File: config.mk
export PLATFORM = ihp-sg13g2
export DESIGN_NAME = btn_rst_ctrl
export DESIGN_NICKNAME = d
export VERILOG_FILES = /design/src/rtl/btn_rst_ctrl.sv
export SDC_FILE = /design/constraint.sdc
export NUM_CORES = 1
export LEC_CHECK = 0
export BUFFER_PORTS_ARGS = -buffer_cell sg13g2_buf_4
export CORE_MARGIN = 24
export CORE_UTILIZATION = 50
export CTS_BUF_LIST = sg13g2_buf_4 sg13g2_buf_8
export DETAILED_ROUTE_END_ITERATION = 8
export PLACE_DENSITY = 0.73
export RECOVER_POWER = 100
export SYNTH_ARGS = -nofsm -noshare
export SYNTH_HDL_FRONTEND = slang
export SYNTH_SLANG_ARGS = --single-unit
File: constraint.sdc
create_clock -name clk_i -period 0.9 [get_ports clk_i]
set_input_delay 0.09 -clock clk_i [delete_from_list [all_inputs] [get_ports clk_i]]
set_output_delay 0.09 -clock clk_i [all_outputs]
set_load 0.005 [all_outputs]
File: src/rtl/btn_rst_ctrl.sv
// Button synchroniser/debouncer plus SoC reset sequencer for zerosoc.
// Define BTN_RST_LONGPRESS_EN to allow a long press on btn_i[RstBtn] to issue a reset.
module btn_rst_lane #(
    parameter int DebounceCycles = 6000
) (
    input  logic clk_i,
    input  logic rst_ni,
    input  logic btn_i,
    output logic btn_o,
    output logic press_o,
    output logic release_o
);
    localparam int CntW = $clog2(DebounceCycles);
    localparam logic [CntW-1:0] CntMax = CntW'(DebounceCycles - 1);

    logic [1:0]      sync_q;
    logic [CntW-1:0] cnt_q;

    always_ff @(posedge clk_i or negedge rst_ni) begin
        if (!rst_ni) begin
            sync_q    <= '0;
            cnt_q     <= '0;
            btn_o     <= 1'b0;
            press_o   <= 1'b0;
            release_o <= 1'b0;
        end else begin
            sync_q    <= {sync_q[0], btn_i};
            press_o   <= 1'b0;
            release_o <= 1'b0;
            if (sync_q[1] == btn_o) begin
                cnt_q <= '0;
            end else if (cnt_q == CntMax) begin
                // pulse in the same cycle the debounced level flips
                cnt_q     <= '0;
                btn_o     <= sync_q[1];
                press_o   <= sync_q[1];
                release_o <= ~sync_q[1];
            end else begin
                cnt_q <= cnt_q + 1'b1;
            end
        end
    end
endmodule

module btn_rst_ctrl #(
    parameter int NumBtn          = 3,
    parameter int DebounceCycles  = 6000,
    parameter int LongPressCycles = 12_000_000,
    parameter int RstHoldCycles   = 16,
    parameter int RstBtn          = 0
) (
    input  logic              clk_i,
    input  logic              rst_ni,
    input  logic [NumBtn-1:0] btn_i,
    output logic [NumBtn-1:0] btn_o,
    output logic [NumBtn-1:0] press_o,
    output logic [NumBtn-1:0] release_o,
    output logic              soc_rst_no,
    output logic              rst_busy_o
);
    localparam int HoldW = (RstHoldCycles > 1) ? $clog2(RstHoldCycles) : 1;
    localparam logic [HoldW-1:0] HoldMax = HoldW'(RstHoldCycles - 1);

    if (DebounceCycles < 2 || RstHoldCycles < 1 || LongPressCycles < 1 ||
        RstBtn < 0 || RstBtn >= NumBtn) begin : g_bad_cfg
        $error("btn_rst_ctrl: illegal parameter combination");
    end

    for (genvar i = 0; i < NumBtn; i++) begin : g_lane
        btn_rst_lane #(.DebounceCycles(DebounceCycles)) u_lane (
            .clk_i    (clk_i),
            .rst_ni   (rst_ni),
            .btn_i    (btn_i[i]),
            .btn_o    (btn_o[i]),
            .press_o  (press_o[i]),
            .release_o(release_o[i])
        );
    end

`ifdef BTN_RST_LONGPRESS_EN
    typedef enum logic [1:0] {HOLD, IDLE, ARMED, WAIT_REL} state_e;

    localparam int LongW = (LongPressCycles > 1) ? $clog2(LongPressCycles) : 1;
    localparam logic [LongW-1:0] LongMax = LongW'(LongPressCycles - 1);

    logic             rst_lvl;
    logic [LongW-1:0] long_q, long_d;

    assign rst_lvl = btn_o[RstBtn];
`else
    typedef enum logic [1:0] {HOLD, IDLE} state_e;
`endif

    state_e           state_q, state_d;
    logic [HoldW-1:0] hold_q, hold_d;

    always_ff @(posedge clk_i or negedge rst_ni) begin
        if (!rst_ni) begin
            state_q    <= HOLD;
            hold_q     <= '0;
            soc_rst_no <= 1'b0;
            rst_busy_o <= 1'b1;
`ifdef BTN_RST_LONGPRESS_EN
            long_q     <= '0;
`endif
        end else begin
            state_q    <= state_d;
            hold_q     <= hold_d;
            soc_rst_no <= (state_d != HOLD);
            rst_busy_o <= (state_d == HOLD);
`ifdef BTN_RST_LONGPRESS_EN
            long_q     <= long_d;
`endif
        end
    end

    always_comb begin
        state_d = state_q;
        hold_d  = hold_q;
`ifdef BTN_RST_LONGPRESS_EN
        long_d  = long_q;
`endif
        case (state_q)
            HOLD: begin
                if (hold_q == HoldMax) begin
                    hold_d = '0;
`ifdef BTN_RST_LONGPRESS_EN
                    // still held after the reset: wait for release before re-arming
                    state_d = rst_lvl ? WAIT_REL : IDLE;
`else
                    state_d = IDLE;
`endif
                end else begin
                    hold_d = hold_q + 1'b1;
                end
            end
            IDLE: begin
`ifdef BTN_RST_LONGPRESS_EN
                long_d = '0;
                if (rst_lvl) state_d = ARMED;
`endif
            end
`ifdef BTN_RST_LONGPRESS_EN
            ARMED: begin
                // release has priority over the terminal count
                if (!rst_lvl) begin
                    state_d = IDLE;
                end else if (long_q == LongMax) begin
                    state_d = HOLD;
                    hold_d  = '0;
                end else begin
                    long_d = long_q + 1'b1;
                end
            end
            WAIT_REL: begin
                if (!rst_lvl) state_d = IDLE;
            end
`endif
            default: state_d = HOLD;
        endcase
    end
endmodule

==> results.py, run 1 <==
metrics = {
    "status": {
        "status": "finished, violations left",
        "violations": "max-fanout violations, negative setup slack",
    },
    "synth": {
        "yosys_warnings": 1,
        "syn_inst": 242,
        "ys_ff_latch": 60,
        "synth_area_mm2": 0.00476,
        "synth_nets": 247,
        "ys_seq_area_frac": 0.617,
        "ys_types": 18,
        "syn_area_per_cell_um2": 19.7,
    },
    "sta": {
        "finalSetupViolations": 6,
        "hold_violations": 0,
        "finalCriticalPeriod_ns": 0.940,
        "drv_fanout": 1,
        "max_freq_mhz": 1060,
        "slew_violations": 0,
        "finClkSkew_ns": 0.00363,
        "fin_crit_sh": 1.04,
        "worstMarginPinSlew_ns": 0.212,
        "rsz0062_at_grt": "true",
        "slew_headroom": 0.916,
        "layout_setup_ws_ns": -0.0397,
    },
    "die": {
        "die_h_um": 146,
        "num_io_pins": 16,
        "taps": 0,
        "rows": 25,
        "dieArea_mm2": 0.0212,
        "initial_utilization": 0.517,
        "die-width_um": 146,
        "core-area_mm2": 0.00921,
    },
    "route": {
        "drc": 0,
        "wl_per_cell_um": 20.5,
        "drt_first_pass_iters": 4,
        "ant_nets": 0,
        "wl_mm": 7.11,
        "avgViaCountPerCell": 5.41,
        "drt-initial-drc-count": 115,
        "dr_total_vias": 1877,
    },
    "placement": {
        "place_hpwl_mm": 4.95,
        "pre_cts_ws_ns": -0.0509,
        "place_area_mm2": 0.00538,
        "io_buffer_count": 15,
        "place_congestion": 0.495,
    },
    "finish": {
        "fin_area_mm2": 0.00614,
        "mostFrequentLayoutCells": "buf_1, dfrbpq_1, nor2_1",
        "final_layout_size_suffix_gt1_frac": 0.196,
        "nFillCells": 435,
        "antenna_cells": 0,
        "final_nets": 339,
        "area_delta_synth_final_pct": 29.0,
        "final_common_cell": "buf_1",
    },
    "critical_path": {
        "critPathCaptureType": "flip-flop",
        "cp.required_ns": 1.10,
        "critPathKind": "reg2reg",
        "r2r_setup_slack_ns": -0.04,
        "start_kind": "flip-flop",
        "cp.arrival_ns": 1.14,
        "path_max_fanout": 5,
    },
    "clock_network": {
        "cts_buffer_depth": 2,
        "clk_pin_slew_ns": 0.03,
        "clock_sinks": 60,
        "htree_levels": 4,
        "cts_buffers": 17,
        "clk_latency_ns": 0.33,
        "clockRootBuffer": "buf_4",
        "tritoncts": "built",
    },
    "pwr": {
        "p_per_area_mw_per_mm2": 974,
        "power_frac_seq": 0.611,
        "power.total_mw": 5.98,
        "p_sw_frac": 0.150,
        "p_int_mw": 5.08,
        "pwr-share-clk": 0.365,
        "power_frac_comb": 0.024,
        "p_leak_nw": 229,
        "p_switching_uw": 898,
        "ir_drop_mv": 6.51,
    },
    "grt": {
        "grt_overflow_total": 0,
        "first_global_vias": 1949,
        "grt_pass1_wl_mm": 11.6,
        "grt_use_total": 0.0485,
        "antenna_found_initial": 0,
        "grt_start_max_net_pins": 17,
    },
    "run": {
        "cap_violations": 0,
    },
    "hold_path": {
        "hold_class": "reg2reg",
    },
}
cells by family after synthesis:
group,count (synthesis),share of synthesized area
AOI/OAI and AO/OA,3,0.00800
xor gates and xnor gates,43,0.131
buffers and inverters,24,0.0339
DFF,60,0.617
muxes,3,0.0114
and+or+nand+nor,109,0.198
final timing paths:
kind | startpoint | end | cells past startpoint
max in group asynchronous | rst_ni | g_lane[1].u_lane.btn_o | 4
worst min register to register | g_lane[1].u_lane.sync_q[0] | g_lane[1].u_lane.sync_q[1] | 0
worst min-delay path | g_lane[1].u_lane.sync_q[0] | g_lane[1].u_lane.sync_q[1] | 0
worst max-delay path | g_lane[0].u_lane.cnt_q[4] | g_lane[0].u_lane.cnt_q[10] | 4
worst max register to register | g_lane[0].u_lane.cnt_q[4] | g_lane[0].u_lane.cnt_q[10] | 4
min in group asynchronous | rst_ni | hold_q[3] | 2
area by class of cell:
cell class	count	area, um^2	area share
Timing Repair Buffer	86	846	0.138
Inverter	11	59.9	0.00975
Sequential cell	60	2960	0.481
Clock buffer	17	392	0.0638
Clock inverter	15	81.6	0.0133
Multi-Input combinational cell	158	1810	0.294
critical path: stages (launching register included):
cell and delay, ns:
dfrbpq_1 0.21, and4_2 0.24, nand4_1 0.17, xor2_1 0.13
nor2_1 0.07
flip-flops by register name, indices dropped and copies added (netlist names):
register                 cells
rst_busy_o                   1
g_lane.u_lane.press_o        3
g_lane.u_lane.sync_q         6
g_lane.u_lane.cnt_q         39
g_lane.u_lane.release_o      3
g_lane.u_lane.btn_o          3
hold_q                       4
state_q                      1
cells in the mapped netlist:
cell type | instances | share of area
a21o_1 | 3 | 0.0080
and2_1 | 1 | 0.0019
and3_1 | 3 | 0.0080
and4_1 | 4 | 0.012
buf_1 | 9 | 0.014
buf_2 | 4 | 0.0076
dfrbpq_1 | 60 | 0.62
inv_1 | 11 | 0.013
mux2_1 | 3 | 0.011
nand2_1 | 16 | 0.024
nand2b_1 | 6 | 0.011
nand3_1 | 10 | 0.019
nand4_1 | 9 | 0.021
nor2_1 | 42 | 0.064
nor3_1 | 11 | 0.021
nor4_1 | 7 | 0.016
xnor2_1 | 23 | 0.070
xor2_1 | 20 | 0.061
through the flow:
stage	std cells	utilization	hold WS, ns	TNS (ns)
after detailed placement	302	0.584	0.183	-0.293
after floorplan	242	-	0.122	-0.0623
after global placement	302	0.584	0.182	-0.0359
final	347	0.667	0.195	-0.0913
after global routing	347	0.667	0.211	-1.66
after CTS	343	0.658	0.194	-0.0706
power groups by stage:
stage                     sequential, mW  combinational, mW  clock [mW]
after floorplan                     3.69             0.0436           0
after global placement              3.68              0.137           0
after detailed placement            3.69              0.142           0
after CTS                           3.65              0.158        2.22
after global routing                3.66              0.162        2.35
final                               3.66              0.145        2.18
what timing repair did:
action / CTS / global route
setup buffers: 5 / 4
pin swaps: 12 / 18
resized for setup: 22 / 21
hold endpoints to repair: 6 / 0
hold buffers: 4 / 0
setup endpoints to repair: 28 / 30
metal layers:
metal | wire length [um] | global-route usage | part of all wire | vias to the layer above
Metal2 | 4340 | 0.131 | 0.61 | 821
Metal5 | 0 | 0 | 0 | -
Metal4 | 47 | 0 | 0.0066 | 0
Metal1 | - | - | - | 1041
Metal3 | 2720 | 0.0703 | 0.38 | 15
Power figures use the tool's default switching activity.
==> run 2: changes to the inputs <==
- SETUP_SLACK_MARGIN: default -> 0.02
==> results.py, run 2 (synthesized netlist as in run 1, its figures left out) <==
metrics = {
    "status": {
        "status": "finished, violations left",
        "violations": "max-fanout violations, negative setup slack",
    },
    "critical_path": {
        "cp.required_ns": 1.11,
        "startpoint": "g_lane[2].u_lane.cnt_q[4]",
        "start_kind": "flip-flop",
        "crit_path_top_delay_cell": "dfrbpq_1",
        "r2r_setup_slack_ns": -0.03,
        "critPathKind": "reg2reg",
        "crit_buf_inv": 1,
        "crit_chain": "nand3_1 -> buf_2 -> nor3_1 -> xnor2_1 -> nor2_1",
        "r2r-end": "g_lane[2].u_lane.cnt_q[9]",
        "r2r_start": "g_lane[2].u_lane.cnt_q[4]",
        "critPathCaptureType": "flip-flop",
        "r2r_cells": 5,
        "cp.arrival_ns": 1.14,
        "crit_path_max_incr_delay_ns": 0.20,
        "crit_family": "simple AND/OR/NAND/NOR gates",
        "path_max_fanout": 4,
    },
    "sta": {
        "finalSetupViolations": 5,
        "hold_violations": 0,
        "max_freq_mhz": 1070,
        "layout_setup_ws_ns": -0.0330,
        "finalCriticalPeriod_ns": 0.933,
        "drv_fanout": 1,
        "slew_violations": 0,
        "worstMarginPinSlew_ns": 0.206,
        "rsz0062_at_grt": "true",
        "finalHoldWorstSlack_ns": 0.193,
        "finClkSkew_ns": 0.00590,
        "fin_crit_sh": 1.04,
        "slew_headroom": 0.918,
    },
    "die": {
        "initial_utilization": 0.517,
        "taps": 0,
        "rows": 25,
        "num_io_pins": 16,
        "die_h_um": 146,
        "dieArea_mm2": 0.0212,
        "die-width_um": 146,
        "core-area_mm2": 0.00921,
    },
    "pwr": {
        "p_leak_nw": 226,
        "power_frac_comb": 0.025,
        "p_int_mw": 5.09,
        "pwr-share-clk": 0.363,
        "power.total_mw": 5.98,
        "p_sw_frac": 0.149,
        "ir_drop_mv": 7.60,
        "power_frac_seq": 0.612,
        "p_switching_uw": 891,
        "p_per_area_mw_per_mm2": 953,
    },
    "clock_network": {
        "clockRootBuffer": "buf_4",
        "cts_buffers": 17,
        "clock_sinks": 60,
        "cts_buffer_depth": 2,
        "clk_pin_slew_ns": 0.03,
        "clk_latency_ns": 0.33,
        "tritoncts": "built",
        "htree_levels": 4,
    },
    "finish": {
        "nFillCells": 416,
        "regMostFlops": "g_lane.u_lane.cnt_q",
        "multi_input_area_mm2": 0.00187,
        "regArea_mm2": 0.00298,
        "area_delta_synth_final_pct": 31.8,
        "final_nets": 350,
        "stdcell_count": 358,
        "reg_top3": "g_lane.u_lane.cnt_q x39, g_lane.u_lane.sync_q x6, hold_q x4",
        "final_layout_size_suffix_gt1_frac": 0.274,
        "antenna_cells": 0,
        "mostFrequentLayoutCells": "buf_1, dfrbpq_1, nor2_1",
        "largest_reg_flops": 39,
        "final_common_cell": "buf_1",
    },
    "placement": {
        "io_buffer_count": 15,
        "placed_cells": 308,
        "place_congestion": 0.492,
        "place_hpwl_mm": 4.90,
    },
    "grt": {
        "busiest_layer": "Metal2",
        "grt_use_total": 0.0490,
        "grtUsagemetal3": 0.0680,
        "grt_start_max_net_pins": 17,
        "grt_util_metal4": 0,
        "antenna_found_initial": 0,
        "grt_overflow_total": 0,
        "first_global_vias": 2017,
        "grtUsagemetal2": 0.136,
        "grt_pass1_wl_mm": 11.9,
    },
    "route": {
        "ant_nets": 0,
        "wl_metal4_um": 87,
        "drt-metal2-wl_mm": 4.35,
        "dr_total_vias": 1899,
        "wl_metal3_mm": 2.84,
        "avgViaCountPerCell": 5.30,
        "drc": 0,
        "drt_first_pass_iters": 4,
        "wl_mm": 7.28,
        "drt-initial-drc-count": 124,
        "wl_per_cell_um": 20.3,
    },
    "hold_path": {
        "worstHoldEndpoint": "g_lane[1].u_lane.sync_q[1]",
        "hold_class": "reg2reg",
        "worstHoldPathCells": 0,
        "hp-start": "g_lane[1].u_lane.sync_q[0]",
    },
    "run": {
        "cap_violations": 0,
    },
}
run 2: cell count changes in the layout (fill, tap and decap cells not counted), moves of 4 or more:
| cell | before | now |
|---|---|---|
| dfrbpq_1 | 51 | 40 |
| nor2_2 | 3 | 11 |
| buf_1 | 52 | 60 |
| nand2_2 | 3 | 7 |
| buf_2 | 11 | 17 |
| nand2_1 | 13 | 9 |
| nor2_1 | 39 | 31 |
| dfrbpq_2 | 9 | 20 |
run 2: layout make-up:
cell class / instances / share of cell area
clock buffer: 17 / 0.0624
clock inverter: 15 / 0.0130
inverter: 11 / 0.00954
multi-input combinational: 158 / 0.298
sequential: 60 / 0.474
timing repair buffer: 97 / 0.143
run 2: how the worst max path moves through the flow:
stage | end | slack [ns] | cells after the start
after global routing | g_lane[1].u_lane.cnt_q[8] | -0.08 | 6
after global placement | g_lane[1].u_lane.cnt_q[11] | -0.05 | 5
final | g_lane[2].u_lane.cnt_q[9] | -0.03 | 5
after floorplan | g_lane[2].u_lane.cnt_q[10] | -0.007 | 4
after detailed placement | g_lane[1].u_lane.cnt_q[10] | -0.06 | 5
after CTS | g_lane[1].u_lane.cnt_q[8] | -0.01 | 6
run 2: repair_timing:
| action | 4_1_cts | 5_1_grt |
|---|---|---|
| resized for setup | 28 | 40 |
| gates cloned | 0 | 0 |
| hold buffers | 4 | 0 |
| setup endpoints to repair | 32 | 36 |
| pin swaps | 11 | 34 |
| setup buffers | 7 | 8 |
| endpoints found under the hold margin | 4 | 0 |
run 2: power groups by stage:
stage                     clock network [mW]  logic [mW]  registers [mW]
after floorplan                            0      0.0437            3.70
after global placement                     0       0.132            3.69
after detailed placement                   0       0.138            3.69
after CTS                               2.21       0.152            3.66
after global routing                    2.33       0.167            3.66
final                                   2.17       0.149            3.66
run 2: metrics by stage:
step,util,setup TNS (ns),cell area (um^2),setup WS (ns)
5_1_grt,0.682,-1.81,6280,-0.0839
3_3_place_gp,0.585,-0.238,5390,-0.0456
4_1_cts,0.666,-0.0118,6130,-0.0118
2_1_floorplan,-,-0.0148,4790,-0.00740
3_5_place_dp,0.585,-0.370,5390,-0.0560
6_report,0.682,-0.0825,6280,-0.0330
run 2: layer usage:
metal,up-vias,share of wire
Metal1,1061,-
Metal2,817,0.60
Metal3,21,0.39
Metal4,0,0.012
Metal5,-,0
==> run 3: changes to the inputs <==
- SKIP_CTS_REPAIR_TIMING: default -> 1
==> results.py, run 3 (synthesized netlist as in run 1, its figures left out) <==
metrics = {
    "critical_path": {
        "start_kind": "flip-flop",
        "cp.arrival_ns": 1.12,
        "critPathCaptureType": "flip-flop",
        "r2r-end": "g_lane[2].u_lane.cnt_q[10]",
        "r2r_cells": 5,
        "path_max_fanout": 4,
        "critPathKind": "reg2reg",
        "cp.required_ns": 1.11,
        "r2r_setup_slack_ns": -0.01,
        "r2r_start": "g_lane[2].u_lane.cnt_q[5]",
    },
    "route": {
        "avgViaCountPerCell": 5.26,
        "dr_total_vias": 1862,
        "drc": 0,
        "drt_first_pass_iters": 4,
        "drt-initial-drc-count": 104,
        "wl_per_cell_um": 20.1,
        "wl_mm": 7.10,
        "ant_nets": 0,
    },
    "placement": {
        "io_buffer_count": 15,
        "place_congestion": 0.492,
        "pre_cts_ws_ns": -0.0560,
        "place_hpwl_mm": 4.90,
    },
    "clock_network": {
        "clockRootBuffer": "buf_4",
        "tritoncts": "built",
        "htree_levels": 4,
        "clk_latency_ns": 0.33,
        "clk_pin_slew_ns": 0.03,
        "cts_buffers": 17,
        "cts_buffer_depth": 2,
        "clock_sinks": 60,
    },
    "finish": {
        "area_delta_synth_final_pct": 29.3,
        "final_util": 0.669,
        "regMostFlops": "g_lane.u_lane.cnt_q",
        "mostFrequentLayoutCells": "buf_1, dfrbpq_1, nor2_1",
        "final_common_cell": "buf_1",
        "largest_reg_flops": 39,
        "reg_top3": "g_lane.u_lane.cnt_q x39, g_lane.u_lane.sync_q x6, hold_q x4",
        "final_layout_size_suffix_gt1_frac": 0.212,
        "final_nets": 346,
        "antenna_cells": 0,
    },
    "die": {
        "taps": 0,
        "die_h_um": 146,
        "rows": 25,
        "die-width_um": 146,
        "core-area_mm2": 0.00921,
        "dieArea_mm2": 0.0212,
        "initial_utilization": 0.517,
        "num_io_pins": 16,
    },
    "pwr": {
        "ir_drop_mv": 13.6,
        "p_per_area_mw_per_mm2": 970,
        "p_leak_nw": 230,
    },
    "sta": {
        "finalSetupViolations": 3,
        "drv_fanout": 1,
        "hold_violations": 0,
        "rsz0062_at_grt": "true",
        "layout_setup_ws_ns": -0.0135,
        "finalHoldWorstSlack_ns": 0.193,
        "finClkSkew_ns": 0.00535,
        "slew_headroom": 0.920,
        "fin_crit_sh": 1.02,
        "finalCriticalPeriod_ns": 0.914,
        "slew_violations": 0,
        "max_freq_mhz": 1090,
        "final.setup.tns_ns": -0.0200,
        "worstMarginPinSlew_ns": 0.202,
    },
    "status": {
        "violations": "max-fanout violations, negative setup slack",
        "status": "finished, violations left",
    },
    "hold_path": {
        "hold_class": "reg2reg",
        "hp-start": "g_lane[1].u_lane.sync_q[0]",
        "worstHoldPathCells": 0,
        "worstHoldEndpoint": "g_lane[1].u_lane.sync_q[1]",
    },
    "grt": {
        "grt_use_total": 0.0467,
        "grt_overflow_total": 0,
        "antenna_found_initial": 0,
        "grt_start_max_net_pins": 17,
        "first_global_vias": 1935,
        "grt_pass1_wl_mm": 11.3,
    },
    "run": {
        "cap_violations": 0,
    },
}
==> run 3: area by class of cell <==
cell class	count	area, um^2
fillers	426	3050
flip-flops and latches	60	2970
multi-input cells	158	1820
repair buffers	93	836
clock buffers	17	392
clock inverters	15	81.6
inverters	11	59.9
==> run 3: worst max path at each step <==
| stage | startpoint | to | slack, ns | depth (start not counted) |
|---|---|---|---|---|
| after floorplan | g_lane[2].u_lane.cnt_q[1] | g_lane[2].u_lane.cnt_q[10] | -0.007 | 4 |
| after global placement | g_lane[1].u_lane.cnt_q[3] | g_lane[1].u_lane.cnt_q[11] | -0.05 | 5 |
| after detailed placement | g_lane[1].u_lane.cnt_q[3] | g_lane[1].u_lane.cnt_q[10] | -0.06 | 5 |
| after CTS | g_lane[1].u_lane.cnt_q[7] | g_lane[1].u_lane.cnt_q[10] | -0.07 | 5 |
| after global routing | g_lane[1].u_lane.cnt_q[2] | g_lane[1].u_lane.cnt_q[9] | -0.08 | 5 |
| final | g_lane[2].u_lane.cnt_q[5] | g_lane[2].u_lane.cnt_q[10] | -0.01 | 5 |
==> run 3: per-layer routing <==
layer	GRT usage	up-vias	wire (um)
Metal1	-	1055	-
Metal2	0.127	774	4280
Metal3	0.0669	33	2690
Metal4	0	0	121
Metal5	0	-	0
==> run 3: critical path, cell delays in order (launching register included) <==
cell	delay (ns)
dfrbpq_1	0.18
nand3_1	0.19
buf_1	0.13
nor4_2	0.14
xnor2_1	0.12
nor2_1	0.05
==> run 3: metrics by stage <==
| step | cells | power, mW | area [um^2] |
|---|---|---|---|
| 5_1_grt | 354 | 6.15 | 6160 |
| 3_5_place_dp | 308 | 3.83 | 5390 |
| 4_1_cts | 340 | 6.00 | 5860 |
| 2_1_floorplan | 242 | 3.74 | 4790 |
| 6_report | 354 | 5.97 | 6160 |
| 3_3_place_gp | 308 | 3.82 | 5390 |
==> run 3: report_power, final <==
group	internal, mW	switching, mW
registers	3.64	0.0165
logic	0.0582	0.0848
clock network	1.39	0.785
